### src/rtl/ctu_clsp_pkg.sv
// CTU clock/reset sequencer shared definitions.
// Reset source indices and default latency slot.
package ctu_clsp_pkg;

  localparam int CTU_GLOB_LAT_DFLT = 3;
  localparam int CTU_RST_GRST      = 0;
  localparam int CTU_RST_DBGINIT   = 1;

  localparam int CTU_NUM_CKEN_MAX  = 16;

  // Width of a down-counter that must hold values 0..n-1.
  function automatic int ctu_cnt_w(input int n);
    return (n > 1) ? $clog2(n) : 1;
  endfunction

endpackage

### src/rtl/ctu_clsp_rst_seq.sv
// One reset source: arm window flop plus registered
// active-low reset output released on the latency slot.
module ctu_clsp_rst_seq
  import ctu_clsp_pkg::*;
(
  input  logic clk,
  input  logic rst_n,
  input  logic run,
  input  logic assert_req,
  input  logic rel_slot,
  input  logic cnt_zero,
  input  logic sync_edge,
  output logic win,
  output logic out_l
);

  logic win_nxt;
  logic out_l_nxt;

  // Window opens on a sync-edge request at cnt_zero and
  // closes at the following cnt_zero; opening wins.
  always_comb begin
    win_nxt = win;
    if (!run) begin
      win_nxt = 1'b0;
    end else if (sync_edge && cnt_zero) begin
      win_nxt = 1'b1;
    end else if (cnt_zero && win) begin
      win_nxt = 1'b0;
    end
  end

  // Assert requests beat a release landing in the same cycle.
  always_comb begin
    out_l_nxt = out_l;
    if (!run) begin
      out_l_nxt = 1'b0;
    end else if (assert_req) begin
      out_l_nxt = 1'b0;
    end else if (win && rel_slot) begin
      out_l_nxt = 1'b1;
    end
  end

  // Window and reset output state.
  always_ff @(posedge clk or negedge rst_n) begin
    if (!rst_n) begin
      win   <= 1'b0;
      out_l <= 1'b0;
    end else begin
      win   <= win_nxt;
      out_l <= out_l_nxt;
    end
  end

endmodule

### src/rtl/ctu_clsp_gen_gif.sv
// Parametrised clock-domain global interface: LCM sync
// counter, per-source reset sequencing, staggered cken.
module ctu_clsp_gen_gif
  import ctu_clsp_pkg::*;
#(
  parameter int NUM_CKEN = 6,
  parameter int NUM_RST  = 2,
  parameter int CNT_W    = 10,
  parameter int GLOB_LAT = CTU_GLOB_LAT_DFLT,
  parameter int STAGGER  = 2
) (
  input  logic                dram_gclk,
  input  logic                io_pwron_rst_l,
  input  logic                start_clk_early_l,
  input  logic                start_clk_dg,
  input  logic                testmode_l,
  input  logic                jtag_force_cken,
  input  logic [CNT_W-1:0]    div_mult,
  input  logic [NUM_CKEN-1:0] cken_dg,
  input  logic [NUM_RST-1:0]  a_rst_dg,
  input  logic [NUM_RST-1:0]  sync_edge_dg,
  output logic [NUM_CKEN-1:0] cken,
  output logic [NUM_RST-1:0]  rst_out_l,
  output logic [NUM_RST-1:0]  arst_l,
  output logic                cken_busy
);

  localparam int STG_W = ctu_cnt_w(STAGGER);
  localparam logic [STG_W-1:0] STG_LOAD = STG_W'(STAGGER - 1);

  logic [CNT_W-1:0]    lcm_cnt;
  logic [CNT_W-1:0]    lcm_nxt;
  logic                cnt_zero;
  logic                rel_slot;

  logic [NUM_RST-1:0]  win;

  logic                force_on;
  logic [NUM_CKEN-1:0] req;
  logic [NUM_CKEN-1:0] pending;
  logic [NUM_CKEN-1:0] first;
  logic [NUM_CKEN-1:0] cken_nxt;
  logic [STG_W-1:0]    stg_cnt;
  logic [STG_W-1:0]    stg_nxt;
  logic                busy_nxt;

  assign arst_l = {NUM_RST{io_pwron_rst_l}};

  assign cnt_zero = (lcm_cnt[CNT_W-1:1] == '0);
  assign rel_slot = (lcm_cnt == CNT_W'(GLOB_LAT));

  // Down-counter reloading from div_mult at 1/0 or on demand.
  always_comb begin
    lcm_nxt = lcm_cnt - CNT_W'(1);
    if (!start_clk_early_l || cnt_zero) begin
      lcm_nxt = div_mult;
    end
  end

  // LCM counter register.
  always_ff @(posedge dram_gclk or negedge io_pwron_rst_l) begin
    if (!io_pwron_rst_l) begin
      lcm_cnt <= '0;
    end else begin
      lcm_cnt <= lcm_nxt;
    end
  end

  for (genvar i = 0; i < NUM_RST; i++) begin : g_rst
    ctu_clsp_rst_seq u_seq (
      .clk        (dram_gclk),
      .rst_n      (io_pwron_rst_l),
      .run        (start_clk_dg),
      .assert_req (|a_rst_dg[i:0]),
      .rel_slot   (rel_slot),
      .cnt_zero   (cnt_zero),
      .sync_edge  (sync_edge_dg[i]),
      .win        (win[i]),
      .out_l      (rst_out_l[i])
    );
  end

  // Turn-offs are immediate; turn-ons go one channel at a
  // time, lowest index first, spaced by the stagger counter.
  always_comb begin
    force_on = jtag_force_cken | ~testmode_l;
    req      = cken_dg & {NUM_CKEN{start_clk_dg}};
    pending  = req & ~cken;
    first    = pending & (~pending + NUM_CKEN'(1));
    cken_nxt = cken & req;
    stg_nxt  = stg_cnt;
    busy_nxt = (|pending) & ~force_on;
    if (force_on) begin
      cken_nxt = '1;
      stg_nxt  = '0;
    end else if (stg_cnt == '0) begin
      if (|pending) begin
        cken_nxt = cken_nxt | first;
        stg_nxt  = STG_LOAD;
      end
    end else begin
      stg_nxt = stg_cnt - STG_W'(1);
    end
  end

  // Clock-enable, stagger and busy registers.
  always_ff @(posedge dram_gclk or negedge io_pwron_rst_l) begin
    if (!io_pwron_rst_l) begin
      cken      <= '0;
      stg_cnt   <= '0;
      cken_busy <= 1'b0;
    end else begin
      cken      <= cken_nxt;
      stg_cnt   <= stg_nxt;
      cken_busy <= busy_nxt;
    end
  end

endmodule

### config.mk
export PLATFORM = ihp-sg13g2
export DESIGN_NAME = ctu_clsp_gen_gif
export DESIGN_NICKNAME = d
export VERILOG_FILES = /design/src/rtl/ctu_clsp_pkg.sv /design/src/rtl/ctu_clsp_rst_seq.sv /design/src/rtl/ctu_clsp_gen_gif.sv
export SDC_FILE = /design/constraint.sdc
export NUM_CORES = 1
export LEC_CHECK = 0
export ABC_AREA = 0
export BUFFER_PORTS_ARGS = -buffer_cell sg13g2_buf_4
export CAP_MARGIN = 40
export CORE_MARGIN = 20
export CORE_UTILIZATION = 45
export CTS_BUF_LIST = sg13g2_buf_2
export DETAILED_ROUTE_END_ITERATION = 6
export PLACE_DENSITY = 0.75
export SLEW_MARGIN = 10
export SYNTH_ARGS = -nofsm -noshare
export SYNTH_HDL_FRONTEND = slang
export SYNTH_SLANG_ARGS = --single-unit
### constraint.sdc
create_clock -name dram_gclk -period 2.1 [get_ports dram_gclk]
set_input_delay 0.21 -clock dram_gclk [delete_from_list [all_inputs] [get_ports dram_gclk]]
set_output_delay 0.21 -clock dram_gclk [all_outputs]
set_load 0.01 [all_outputs]
==> results.ini, run 1 <==
[layout]
fin_nets=178
drive_gt1_frac=0.303
diodes=0
final_util=0.600
area_delta_synth_final_pct=26.8
fillers=220

[flow_run]
maxCapViolCount=0

[logic_synthesis]
ys_seq_area_frac=0.528
synth_common_cells=dfrbpq_1, mux2_1, o21ai_1, nand2_1
avgSynthCellArea_um2=18.4
synth.largest_area_cell=dfrbpq_1
synth_cell_types=24
synth_seq_cells=22
synth_warnings=1
netlist_area_um2=2040
syn-num-nets=137
syn_inst=111
yosysMostFrequentCell=dfrbpq_1
synth.area.top_cells=dfrbpq_1, mux2_1, o21ai_1, nand2_1, xor2_1
ys.flop_type=dfrbpq_1
synth_top_area_share=0.528

[detailed_routing]
wirelength_mm=3.84
drt_iter0_drc=75
drc=0
drt_pre_antenna_iters=4
drt-wirelength-per-cell_um=25.3
postRouteAntennaNets=0
post_drt_via_cell_ratio=5.77
vias=877

[floorplanning]
die_height_um=107
die_w_um=107
n_tap_cell=0
die_area_um2=11500
io_pins=37
core_um2=4320
initial_core_util=0.473
rows=17

[timing]
rsz0062_at_grt=no
skew_ns=0.00946
setup_viol=0
relSlewSlack=0.912
min_period_ns=1.38
finalHoldViolations=0
worst_pin_slew_ns=0.220
totalNegativeSetupSlack_ns=0
whs_ns=0.132
fin_crit_sh=0.658
max_freq_mhz=724
timing.final.max_slew_violations=0
drv_fanout=0

[power]
leakage_nw=127
power.density_nw_per_um2=336
max-vdd-ir-drop_mv=2.77
total_power_uw=870

[critical_path]
critPathMaxStageDelay_ns=0.31
timing_worst_setup_path_type=reg -> reg
worstPathRequired_ns=2.18
r2r_setup_slack_ns=0.72
crit_slowest_cell=or4_2
crit_fanout=8
startpoint_type=flip-flop
critPathArrivalTime_ns=1.46
endpoint_kind=flip-flop
cp_cell_sequence=or4_2 -> nor3_2 -> nand2b_1 -> buf_1 -> mux2_1

[cts]
clock_latency_ns=0.20
numCtsBuffers=5
cts-htree-levels=2
cts_setup_buffers=0
cts_sinks=22
cts_tree=done
clockRootBuffer=buf_2
cts_hold_buf=0
cts_buffer_depth=2
ctsResizeCount=0
path_clk_slew_ns=0.07

[global_route]
grt_overflow=0
grt_pass1_vias=951
grt_pass1_wl_mm=6.01
grt_max_degree=9
grt_usage=0.0495
antenna_found_initial=0

[min_path]
hp-class=in -> reg

[outcome]
status=completed

[placed_design]
gp_congestion=0.550
dp_hpwl_mm=3.11
io_buffer_count=36

## layout by cell type (no fill, tap or decap)
master,synthesis,layout
nand3_1,4,4
nand2_1,8,8
nor3_1,5,5
nor4_1,2,2
nor2b_1,6,6
inv_1,2,4
mux2_1,10,10
buf_1,6,5
mux2_2,2,2
and4_1,1,1
or3_1,1,1
or2_1,1,1
nand4_1,2,2
buf_2,0,5
o21ai_1,10,10
and2_1,4,4
xnor2_1,2,2
nand2b_1,6,6
dfrbpq_1,22,22
buf_4,0,36
xor2_1,4,4
nor3_2,1,1
or4_2,2,2
nor2_1,4,4
a21oi_1,5,5
## stage by stage
| stage | instances | setup slack [ns] | instance area (um2) |
|---|---|---|---|
| floorplan | 111 | 1.02 | 2040 |
| global placement | 145 | 0.794 | 2530 |
| detailed placement | 145 | 0.746 | 2530 |
| CTS | 152 | 0.712 | 2590 |
| global route | 152 | 0.643 | 2590 |
| finish | 152 | 0.719 | 2590 |
## report_power, final
part / internal (mW) / switching (mW) / total [mW]
Clock: 0.0506 / 0.0905 / 0.141
Combinational: 0.0705 / 0.0446 / 0.115
Sequential: 0.591 / 0.0232 / 0.614
Total: 0.712 / 0.158 / 0.870
## logic make-up after synthesis
| kind of cell | after synthesis | share of synthesized area |
|---|---|---|
| AND/OR/NAND/NOR | 47 | 0.217 |
| flip-flops | 22 | 0.528 |
| AO/OA/AOI/OAI | 15 | 0.0666 |
| multiplexers | 12 | 0.108 |
| buffers and inverters | 9 | 0.0382 |
| XOR/XNOR | 6 | 0.0426 |
## worst max-delay path, delay by kind of cell, from the launching register on
family                 cells  cell delay (ns)
buffers and inverters      1             0.21
AND/OR/NAND/NOR            3             0.61
flip-flops                 1             0.23
multiplexers               1             0.21
## layer usage
layer / GRT usage / up-vias / wire length, um
Metal5: 0 / - / 0
Metal3: 0.0771 / 9 / 1680
Metal4: 0 / 0 / 25
Metal2: 0.127 / 388 / 2140
Metal1: - / 480 / -
## state kept, by name, summed over array words and instances (netlist names)
name / count
lcm_cnt: 10
cken: 6
cken_busy: 1
g_rst.u_seq.out_l: 2
g_rst.u_seq.win: 2
stg_cnt: 1
## cell type report
| cell class | instances | area, um2 | area share |
|---|---|---|---|
| clock buffer | 5 | 45.4 | 0.0175 |
| timing repair buffer | 41 | 559 | 0.216 |
| inverter | 2 | 10.9 | 0.00420 |
| multi-input combinational | 80 | 887 | 0.342 |
| clock inverter | 2 | 10.9 | 0.00420 |
| sequential | 22 | 1080 | 0.416 |
## final timing paths
path / endpoint / depth (start not counted) / from
max in group asynchronous: lcm_cnt[5]$_DFF_PN0_ / 3 / io_pwron_rst_l
min: g_rst[1].u_seq.out_l$_DFFE_PN0P_ / 2 / a_rst_dg[1]
max: lcm_cnt[8]$_DFF_PN0_ / 5 / lcm_cnt[3]$_DFF_PN0_
max reg2reg: lcm_cnt[8]$_DFF_PN0_ / 5 / lcm_cnt[3]$_DFF_PN0_
min reg2reg: g_rst[0].u_seq.out_l$_DFFE_PN0P_ / 2 / g_rst[0].u_seq.out_l$_DFFE_PN0P_
min in group asynchronous: g_rst[1].u_seq.win$_DFFE_PN0P_ / 1 / io_pwron_rst_l
No activity file was read; power rests on OpenSTA's default activity.
==> run 2: changes to the inputs <==
- clock period: 2.1 -> 1.3 ns (I/O delays scaled with it)
==> results.ini, run 2 (same netlist as run 1, synthesis figures left out) <==
[layout]
fin_nets=179  ; +0.56%
largest_register=lcm_cnt
final_area_um2=2610  ; +0.63%
top_regs=lcm_cnt x10, cken x6
final_util=0.604  ; +0.00378
layout_common_cells=buf_4, dfrbpq_1, o21ai_1, mux2_1, nand2_1
area_delta_synth_final_pct=27.6
final_cells=153  ; +0.66%
diodes=0  ; unchanged
final_common_cell=buf_4
drive_gt1_frac=0.314  ; +0.0111
largest_reg_flops=10  ; unchanged

[timing]
totalNegativeSetupSlack_ns=0  ; unchanged
worst_pin_slew_ns=0.226  ; +0.00548 ns
drv_fanout=0  ; unchanged
finalHoldViolations=0  ; unchanged
rsz0062_at_grt=no
setup_viol=0  ; unchanged
max_freq_mhz=832  ; +15%
relSlewSlack=0.910  ; -0.00218
skew_ns=0.00950  ; +0.0000408 ns
timing.final.max_slew_violations=0  ; unchanged
min_period_ns=1.20  ; -0.178 ns
fin_crit_sh=0.925  ; +0.267

[cts]
clock_latency_ns=0.20  ; about the same
path_clk_slew_ns=0.07  ; about the same
numCtsBuffers=5  ; unchanged
cts_tree=done
cts_hold_buf=0  ; unchanged
cts_sinks=22  ; unchanged
cts-htree-levels=2  ; unchanged
cts_setup_buffers=0  ; unchanged
clockRootBuffer=buf_2
cts_buffer_depth=2  ; unchanged

[detailed_routing]
post_drt_via_cell_ratio=5.92  ; +2.6%
metal2_length_mm=2.04  ; -4.6%
postRouteAntennaNets=0  ; unchanged
drt_iter0_drc=32  ; -57%
drt-wirelength-per-cell_um=25.1  ; -0.78%
dr_wl_metal4_um=46  ; +84%
wirelength_mm=3.84  ; -0.13%
drc=0  ; unchanged
route.metal3.wl_mm=1.75  ; +4.1%
vias=906  ; +3.3%
drt_pre_antenna_iters=4  ; unchanged

[critical_path]
startpoint_type=flip-flop
critical_path.startpoint=lcm_cnt[3]$_DFF_PN0_
critPathArrivalTime_ns=1.29  ; -0.17 ns
crit_fanout=8  ; unchanged
r2r_setup_slack_ns=0.1  ; -0.62 ns
endpoint_kind=flip-flop
timing_worst_setup_path_type=reg -> reg
crit_end=lcm_cnt[2]$_DFF_PN0_
timing.rr.start=lcm_cnt[3]$_DFF_PN0_
reg2reg_to=lcm_cnt[2]$_DFF_PN0_
rr_worst_depth=5  ; unchanged
worstPathRequired_ns=1.39  ; -0.79 ns

[global_route]
antenna_found_initial=0  ; unchanged
grt_usage=0.0496  ; +0.000187
grt_pass1_vias=929  ; -2.3%
grt_overflow=0  ; unchanged
grt_max_degree=9  ; unchanged
grt_pass1_wl_mm=5.84  ; -2.9%

[placed_design]
io_buffer_count=36  ; unchanged
gp_congestion=0.547  ; -0.49%
place_area_um2=2550  ; +0.43%
dpl.cell_count=146  ; +0.69%
dp_hpwl_mm=3.14  ; +0.92%

[power]
swShare=0.183  ; +0.00105
sequentialPowerShare=0.704  ; -0.002
clkPwrFrac=0.163  ; about the same
leakage_nw=124  ; -2.5%
p_comb_frac=0.132  ; about the same
p_int_mw=1.15  ; +62%
total_power_mw=1.41  ; +62%
max-vdd-ir-drop_mv=4.99  ; +80%
power.density_nw_per_um2=541  ; +61%
power_switching_uw=258  ; +63%

[outcome]
status=completed

[min_path]
hp-class=in -> reg

[floorplanning]
die_w_um=107  ; unchanged
die_height_um=107  ; unchanged
io_pins=37  ; unchanged
initial_core_util=0.473  ; unchanged
n_tap_cell=0  ; unchanged
rows=17  ; unchanged
core_um2=4320  ; unchanged
die_area_um2=11500  ; unchanged

[flow_run]
maxCapViolCount=0  ; unchanged

==> run 2: changes by cell type in the layout (fill, tap and decap cells not counted) <==
cell   previous run  this run
buf_4            36        37
buf_1             5         4
buf_2             5         6
==> run 2: power by group through the flow <==
stage	logic [mW]	registers, mW	clock network [mW]
6_report	0.186	0.993	0.230
5_1_grt	0.205	0.996	0.258
4_1_cts	0.187	0.992	0.235
3_5_place_dp	0.187	1.01	0
3_3_place_gp	0.181	1.00	0
2_1_floorplan	0.104	0.999	0
==> run 2: worst min-delay path by stage <==
stage	startpoint	to	slack, ns	cells after the start
floorplan	a_rst_dg[1]	g_rst[1].u_seq.out_l$_DFFE_PN0P_	0.19	1
global placement	stg_cnt$_DFF_PN0_	stg_cnt$_DFF_PN0_	0.25	1
detailed placement	stg_cnt$_DFF_PN0_	stg_cnt$_DFF_PN0_	0.25	1
global route	a_rst_dg[1]	g_rst[1].u_seq.out_l$_DFFE_PN0P_	0.02	2
CTS	a_rst_dg[1]	g_rst[1].u_seq.out_l$_DFFE_PN0P_	0.04	2
finish	a_rst_dg[1]	g_rst[1].u_seq.out_l$_DFFE_PN0P_	0.04	2
==> run 2: metal layers <==
metal | GRT usage | part of all wire | vias to the layer above
Metal2 | 0.121 | 0.53 | 407
Metal5 | 0 | 0.00078 | -
Metal4 | 0 | 0.012 | 2
Metal1 | - | - | 482
Metal3 | 0.0823 | 0.46 | 15
==> run 2: final cells by class <==
| type | count | area (um2) |
|---|---|---|
| timing repair buffer | 42 | 575 |
| inverter | 2 | 10.9 |
| clock inverter | 2 | 10.9 |
| fill | 229 | 1710 |
| multi-input combinational | 80 | 887 |
| clock buffer | 5 | 45.4 |
| sequential | 22 | 1080 |
==> run 2: metrics by stage <==
stage | hold slack [ns] | setup slack, ns
2_1_floorplan | 0.189 | 0.218
3_3_place_gp | 0.250 | 0.129
3_5_place_dp | 0.250 | 0.0888
4_1_cts | 0.0406 | 0.0703
5_1_grt | 0.0231 | 0.0232
6_report | 0.0449 | 0.0975
==> run 2: what timing repair did <==
| action | in CTS | in global routing |
|---|---|---|
| endpoints found under the setup margin | 0 | 7 |
| gates resized for setup | 0 | 1 |
| endpoints found under the hold margin | 0 | 0 |
==> run 2: worst max-delay path: stages (launching register included) <==
cell      delay, ns
dfrbpq_1       0.23
or4_2          0.31
nor3_2         0.11
nand2b_1       0.12
buf_4          0.14
mux2_1         0.17
==> run 3: changes to the inputs <==
- ABC_AREA: 0 -> 1
- CORE_UTILIZATION: 45 -> 54
- PLACE_DENSITY: 0.75 -> 0.86
- SKIP_LAST_GASP: unset -> 1
==> results.ini, run 3 <==
[logic_synthesis]
yosysMostFrequentCell=nand2_1
synth_comb_area_leader=simple AND/OR/NAND/NOR gates
syn_inst=144  ; +30%
netlist_area_um2=2140  ; +4.9%
synth_warnings=1  ; unchanged
synth.mux.area_fraction=0  ; -0.108
yosys.area_share.xor_xnor=0.0339  ; -0.00876
synth_simple_gate_area_frac=0.258  ; +0.0416
ys.flop_type=dfrbpq_1
synth_top_area_share=0.503  ; -0.0246
syn-num-nets=170  ; +24%
synth.largest_area_cell=dfrbpq_1
synth_common_cells=nand2_1, dfrbpq_1, inv_1, a21oi_1, nor2_1
synth_cell_types=23  ; -4.2%
synth.area.top_cells=dfrbpq_1, nand2_1, a21oi_1, inv_1, nor2_1
synth-compound-area-share=0.102  ; +0.0350
avgSynthCellArea_um2=14.9  ; -19%
ys_seq_area_frac=0.503  ; -0.0246
synth_seq_cells=22  ; unchanged

[detailed_routing]
drc=0  ; unchanged
drt_iter0_drc=61  ; +91%
drt-wirelength-per-cell_um=22.7  ; -9.7%
wirelength_mm=4.24  ; +10%
drt_pre_antenna_iters=4  ; unchanged
post_drt_via_cell_ratio=5.68  ; -4.1%
vias=1062  ; +17%
postRouteAntennaNets=0  ; unchanged

[placed_design]
place_area_um2=2610  ; +2.5%
io_buffer_count=36  ; unchanged
dpl.cell_count=180  ; +23%
pre_cts_ws_ns=0.247  ; +0.158 ns
dp_hpwl_mm=3.55  ; +13%
gp_congestion=0.548  ; +0.11%

[timing]
fin_crit_sh=0.821  ; -0.104
worst_pin_slew_ns=0.193  ; -0.0332 ns
setup_viol=0  ; unchanged
min_period_ns=1.07  ; -0.135 ns
relSlewSlack=0.923  ; +0.0132
timing.final.ws_setup_ns=0.232  ; +0.135 ns
timing.final.max_slew_violations=0  ; unchanged
totalNegativeSetupSlack_ns=0  ; unchanged
finalHoldViolations=0  ; unchanged
skew_ns=0.0104  ; +0.000896 ns
rsz0062_at_grt=no
max_freq_mhz=936  ; +13%
drv_fanout=0  ; unchanged
whs_ns=0.0908  ; +0.0459 ns

[layout]
final_common_cell=buf_4
top_regs=lcm_cnt x10, cken x6
area_delta_synth_final_pct=24.4
diodes=0  ; unchanged
drive_gt1_frac=0.251  ; -0.0624
final_cells=187  ; +22%
fin_nets=213  ; +19%
largest_register=lcm_cnt
final_area_um2=2670  ; +2.2%
largest_reg_flops=10  ; unchanged
fillers=169  ; -26%
layout_common_cells=buf_4, nand2_1, inv_1, dfrbpq_1, a21oi_1

[floorplanning]
n_tap_cell=0  ; unchanged
core_um2=3540  ; -18%
die_w_um=103  ; -4.1%
die_area_um2=10600  ; -8.0%
initial_core_util=0.606  ; +0.133
die_height_um=103  ; -4.1%
rows=15  ; -2
io_pins=37  ; unchanged

[cts]
cts_hold_buf=0  ; unchanged
cts_tree=done
cts_setup_buffers=0  ; unchanged
clockRootBuffer=buf_2
cts_sinks=22  ; unchanged
clock_latency_ns=0.20  ; about the same
cts-htree-levels=2  ; unchanged
path_clk_slew_ns=0.07  ; about the same
numCtsBuffers=5  ; unchanged
cts_buffer_depth=2  ; unchanged
ctsResizeCount=0  ; unchanged

[critical_path]
worstPathRequired_ns=1.38  ; about the same
critPathArrivalTime_ns=1.15  ; -0.14 ns
timing_worst_setup_path_type=reg -> reg
critPathMaxStageDelay_ns=0.23  ; -0.08 ns
crit_family=simple AND/OR/NAND/NOR gates
endpoint_kind=flip-flop
startpoint_type=flip-flop
crit_fanout=8  ; unchanged
critPathMostFrequentCell=nor2_2
crit_slowest_cell=dfrbpq_1
cp_cell_sequence=nor2_2 -> nand3_1 -> nor2_2 -> nor2b_2 -> buf_1 -> nor2_1 -> a21oi_1
crit_buf_inv=1  ; unchanged

[global_route]
grt_overflow=0  ; unchanged
grt_pass1_wl_mm=6.89  ; +18%
grt_usage=0.0599  ; +0.0103
grt_max_degree=9  ; unchanged
grt_pass1_vias=1071  ; +15%
antenna_found_initial=0  ; unchanged

[min_path]
hp-class=in -> reg

[power]
leakage_nw=71.2  ; -43%
power.density_nw_per_um2=507  ; -6.2%
max-vdd-ir-drop_mv=6.66  ; +33%

[outcome]
status=completed

[flow_run]
maxCapViolCount=0  ; unchanged

run 3: cell count changes after synthesis, moves of 3 or more:
cell / delta
mux2_1: -10
nand2_1: +15
inv_1: +19
nor2_2: +3
a21oi_1: +10
nor2_1: +10
nor3_1: -3
xor2_1: -3
and2_1: -3
run 3: area by class of cell:
type                       count  area [um2]  area share
clock buffer                   5        45.4      0.0170
clock inverter                 2        10.9     0.00408
inverter                      21         114      0.0429
multi-input combinational     94         844       0.317
sequential                    22        1080       0.404
timing repair buffer          43         573       0.215
run 3: routing by layer:
layer	wire [um]	vias to the layer above	track usage
Metal2	2290	479	0.155
Metal4	81	0	0
Metal3	1870	29	0.0923
Metal1	-	554	-
Metal5	0	-	0
run 3: path summary, 6_finish.rpt:
kind,slack (ns),depth (start not counted),from,end
worst max register to register,0.23,7,lcm_cnt[5]$_DFF_PN0_,lcm_cnt[4]$_DFF_PN0_
worst max-delay path,0.23,7,lcm_cnt[5]$_DFF_PN0_,lcm_cnt[4]$_DFF_PN0_
worst min register to register,0.30,1,stg_cnt$_DFF_PN0_,stg_cnt$_DFF_PN0_
max in group asynchronous,0.91,2,io_pwron_rst_l,g_rst[1].u_seq.out_l$_DFFE_PN0P_
worst min-delay path,0.09,3,div_mult[9],lcm_cnt[9]$_DFF_PN0_
min in group asynchronous,0.12,1,io_pwron_rst_l,cken[1]$_DFF_PN0_
run 3: cells by family after synthesis:
logic type                Yosys count
and+or+nand+nor                    65
AOI/OAI and AO/OA                  24
DFF                                22
buffers and inverters              28
xor gates and xnor gates            5
run 3: where the power goes:
group / internal (mW) / switching (mW)
combinational: 0.0887 / 0.0779
sequential: 0.933 / 0.0252
clock: 0.0816 / 0.146
run 3: per-stage QoR:
| step | util | total power, mW |
|---|---|---|
| after floorplan | - | 1.06 |
| after global placement | 0.737 | 1.13 |
| after detailed placement | 0.737 | 1.14 |
| after CTS | 0.753 | 1.35 |
| after global routing | 0.753 | 1.40 |
| final | 0.753 | 1.35 |
run 3: worst reg2reg max path: stages (launching register included):
cell and delay (ns):
dfrbpq_1 0.23, nor2_2 0.07, nand3_1 0.15, nor2_2 0.15, nor2b_2 0.09, buf_1 0.14
nor2_1 0.08, a21oi_1 0.04
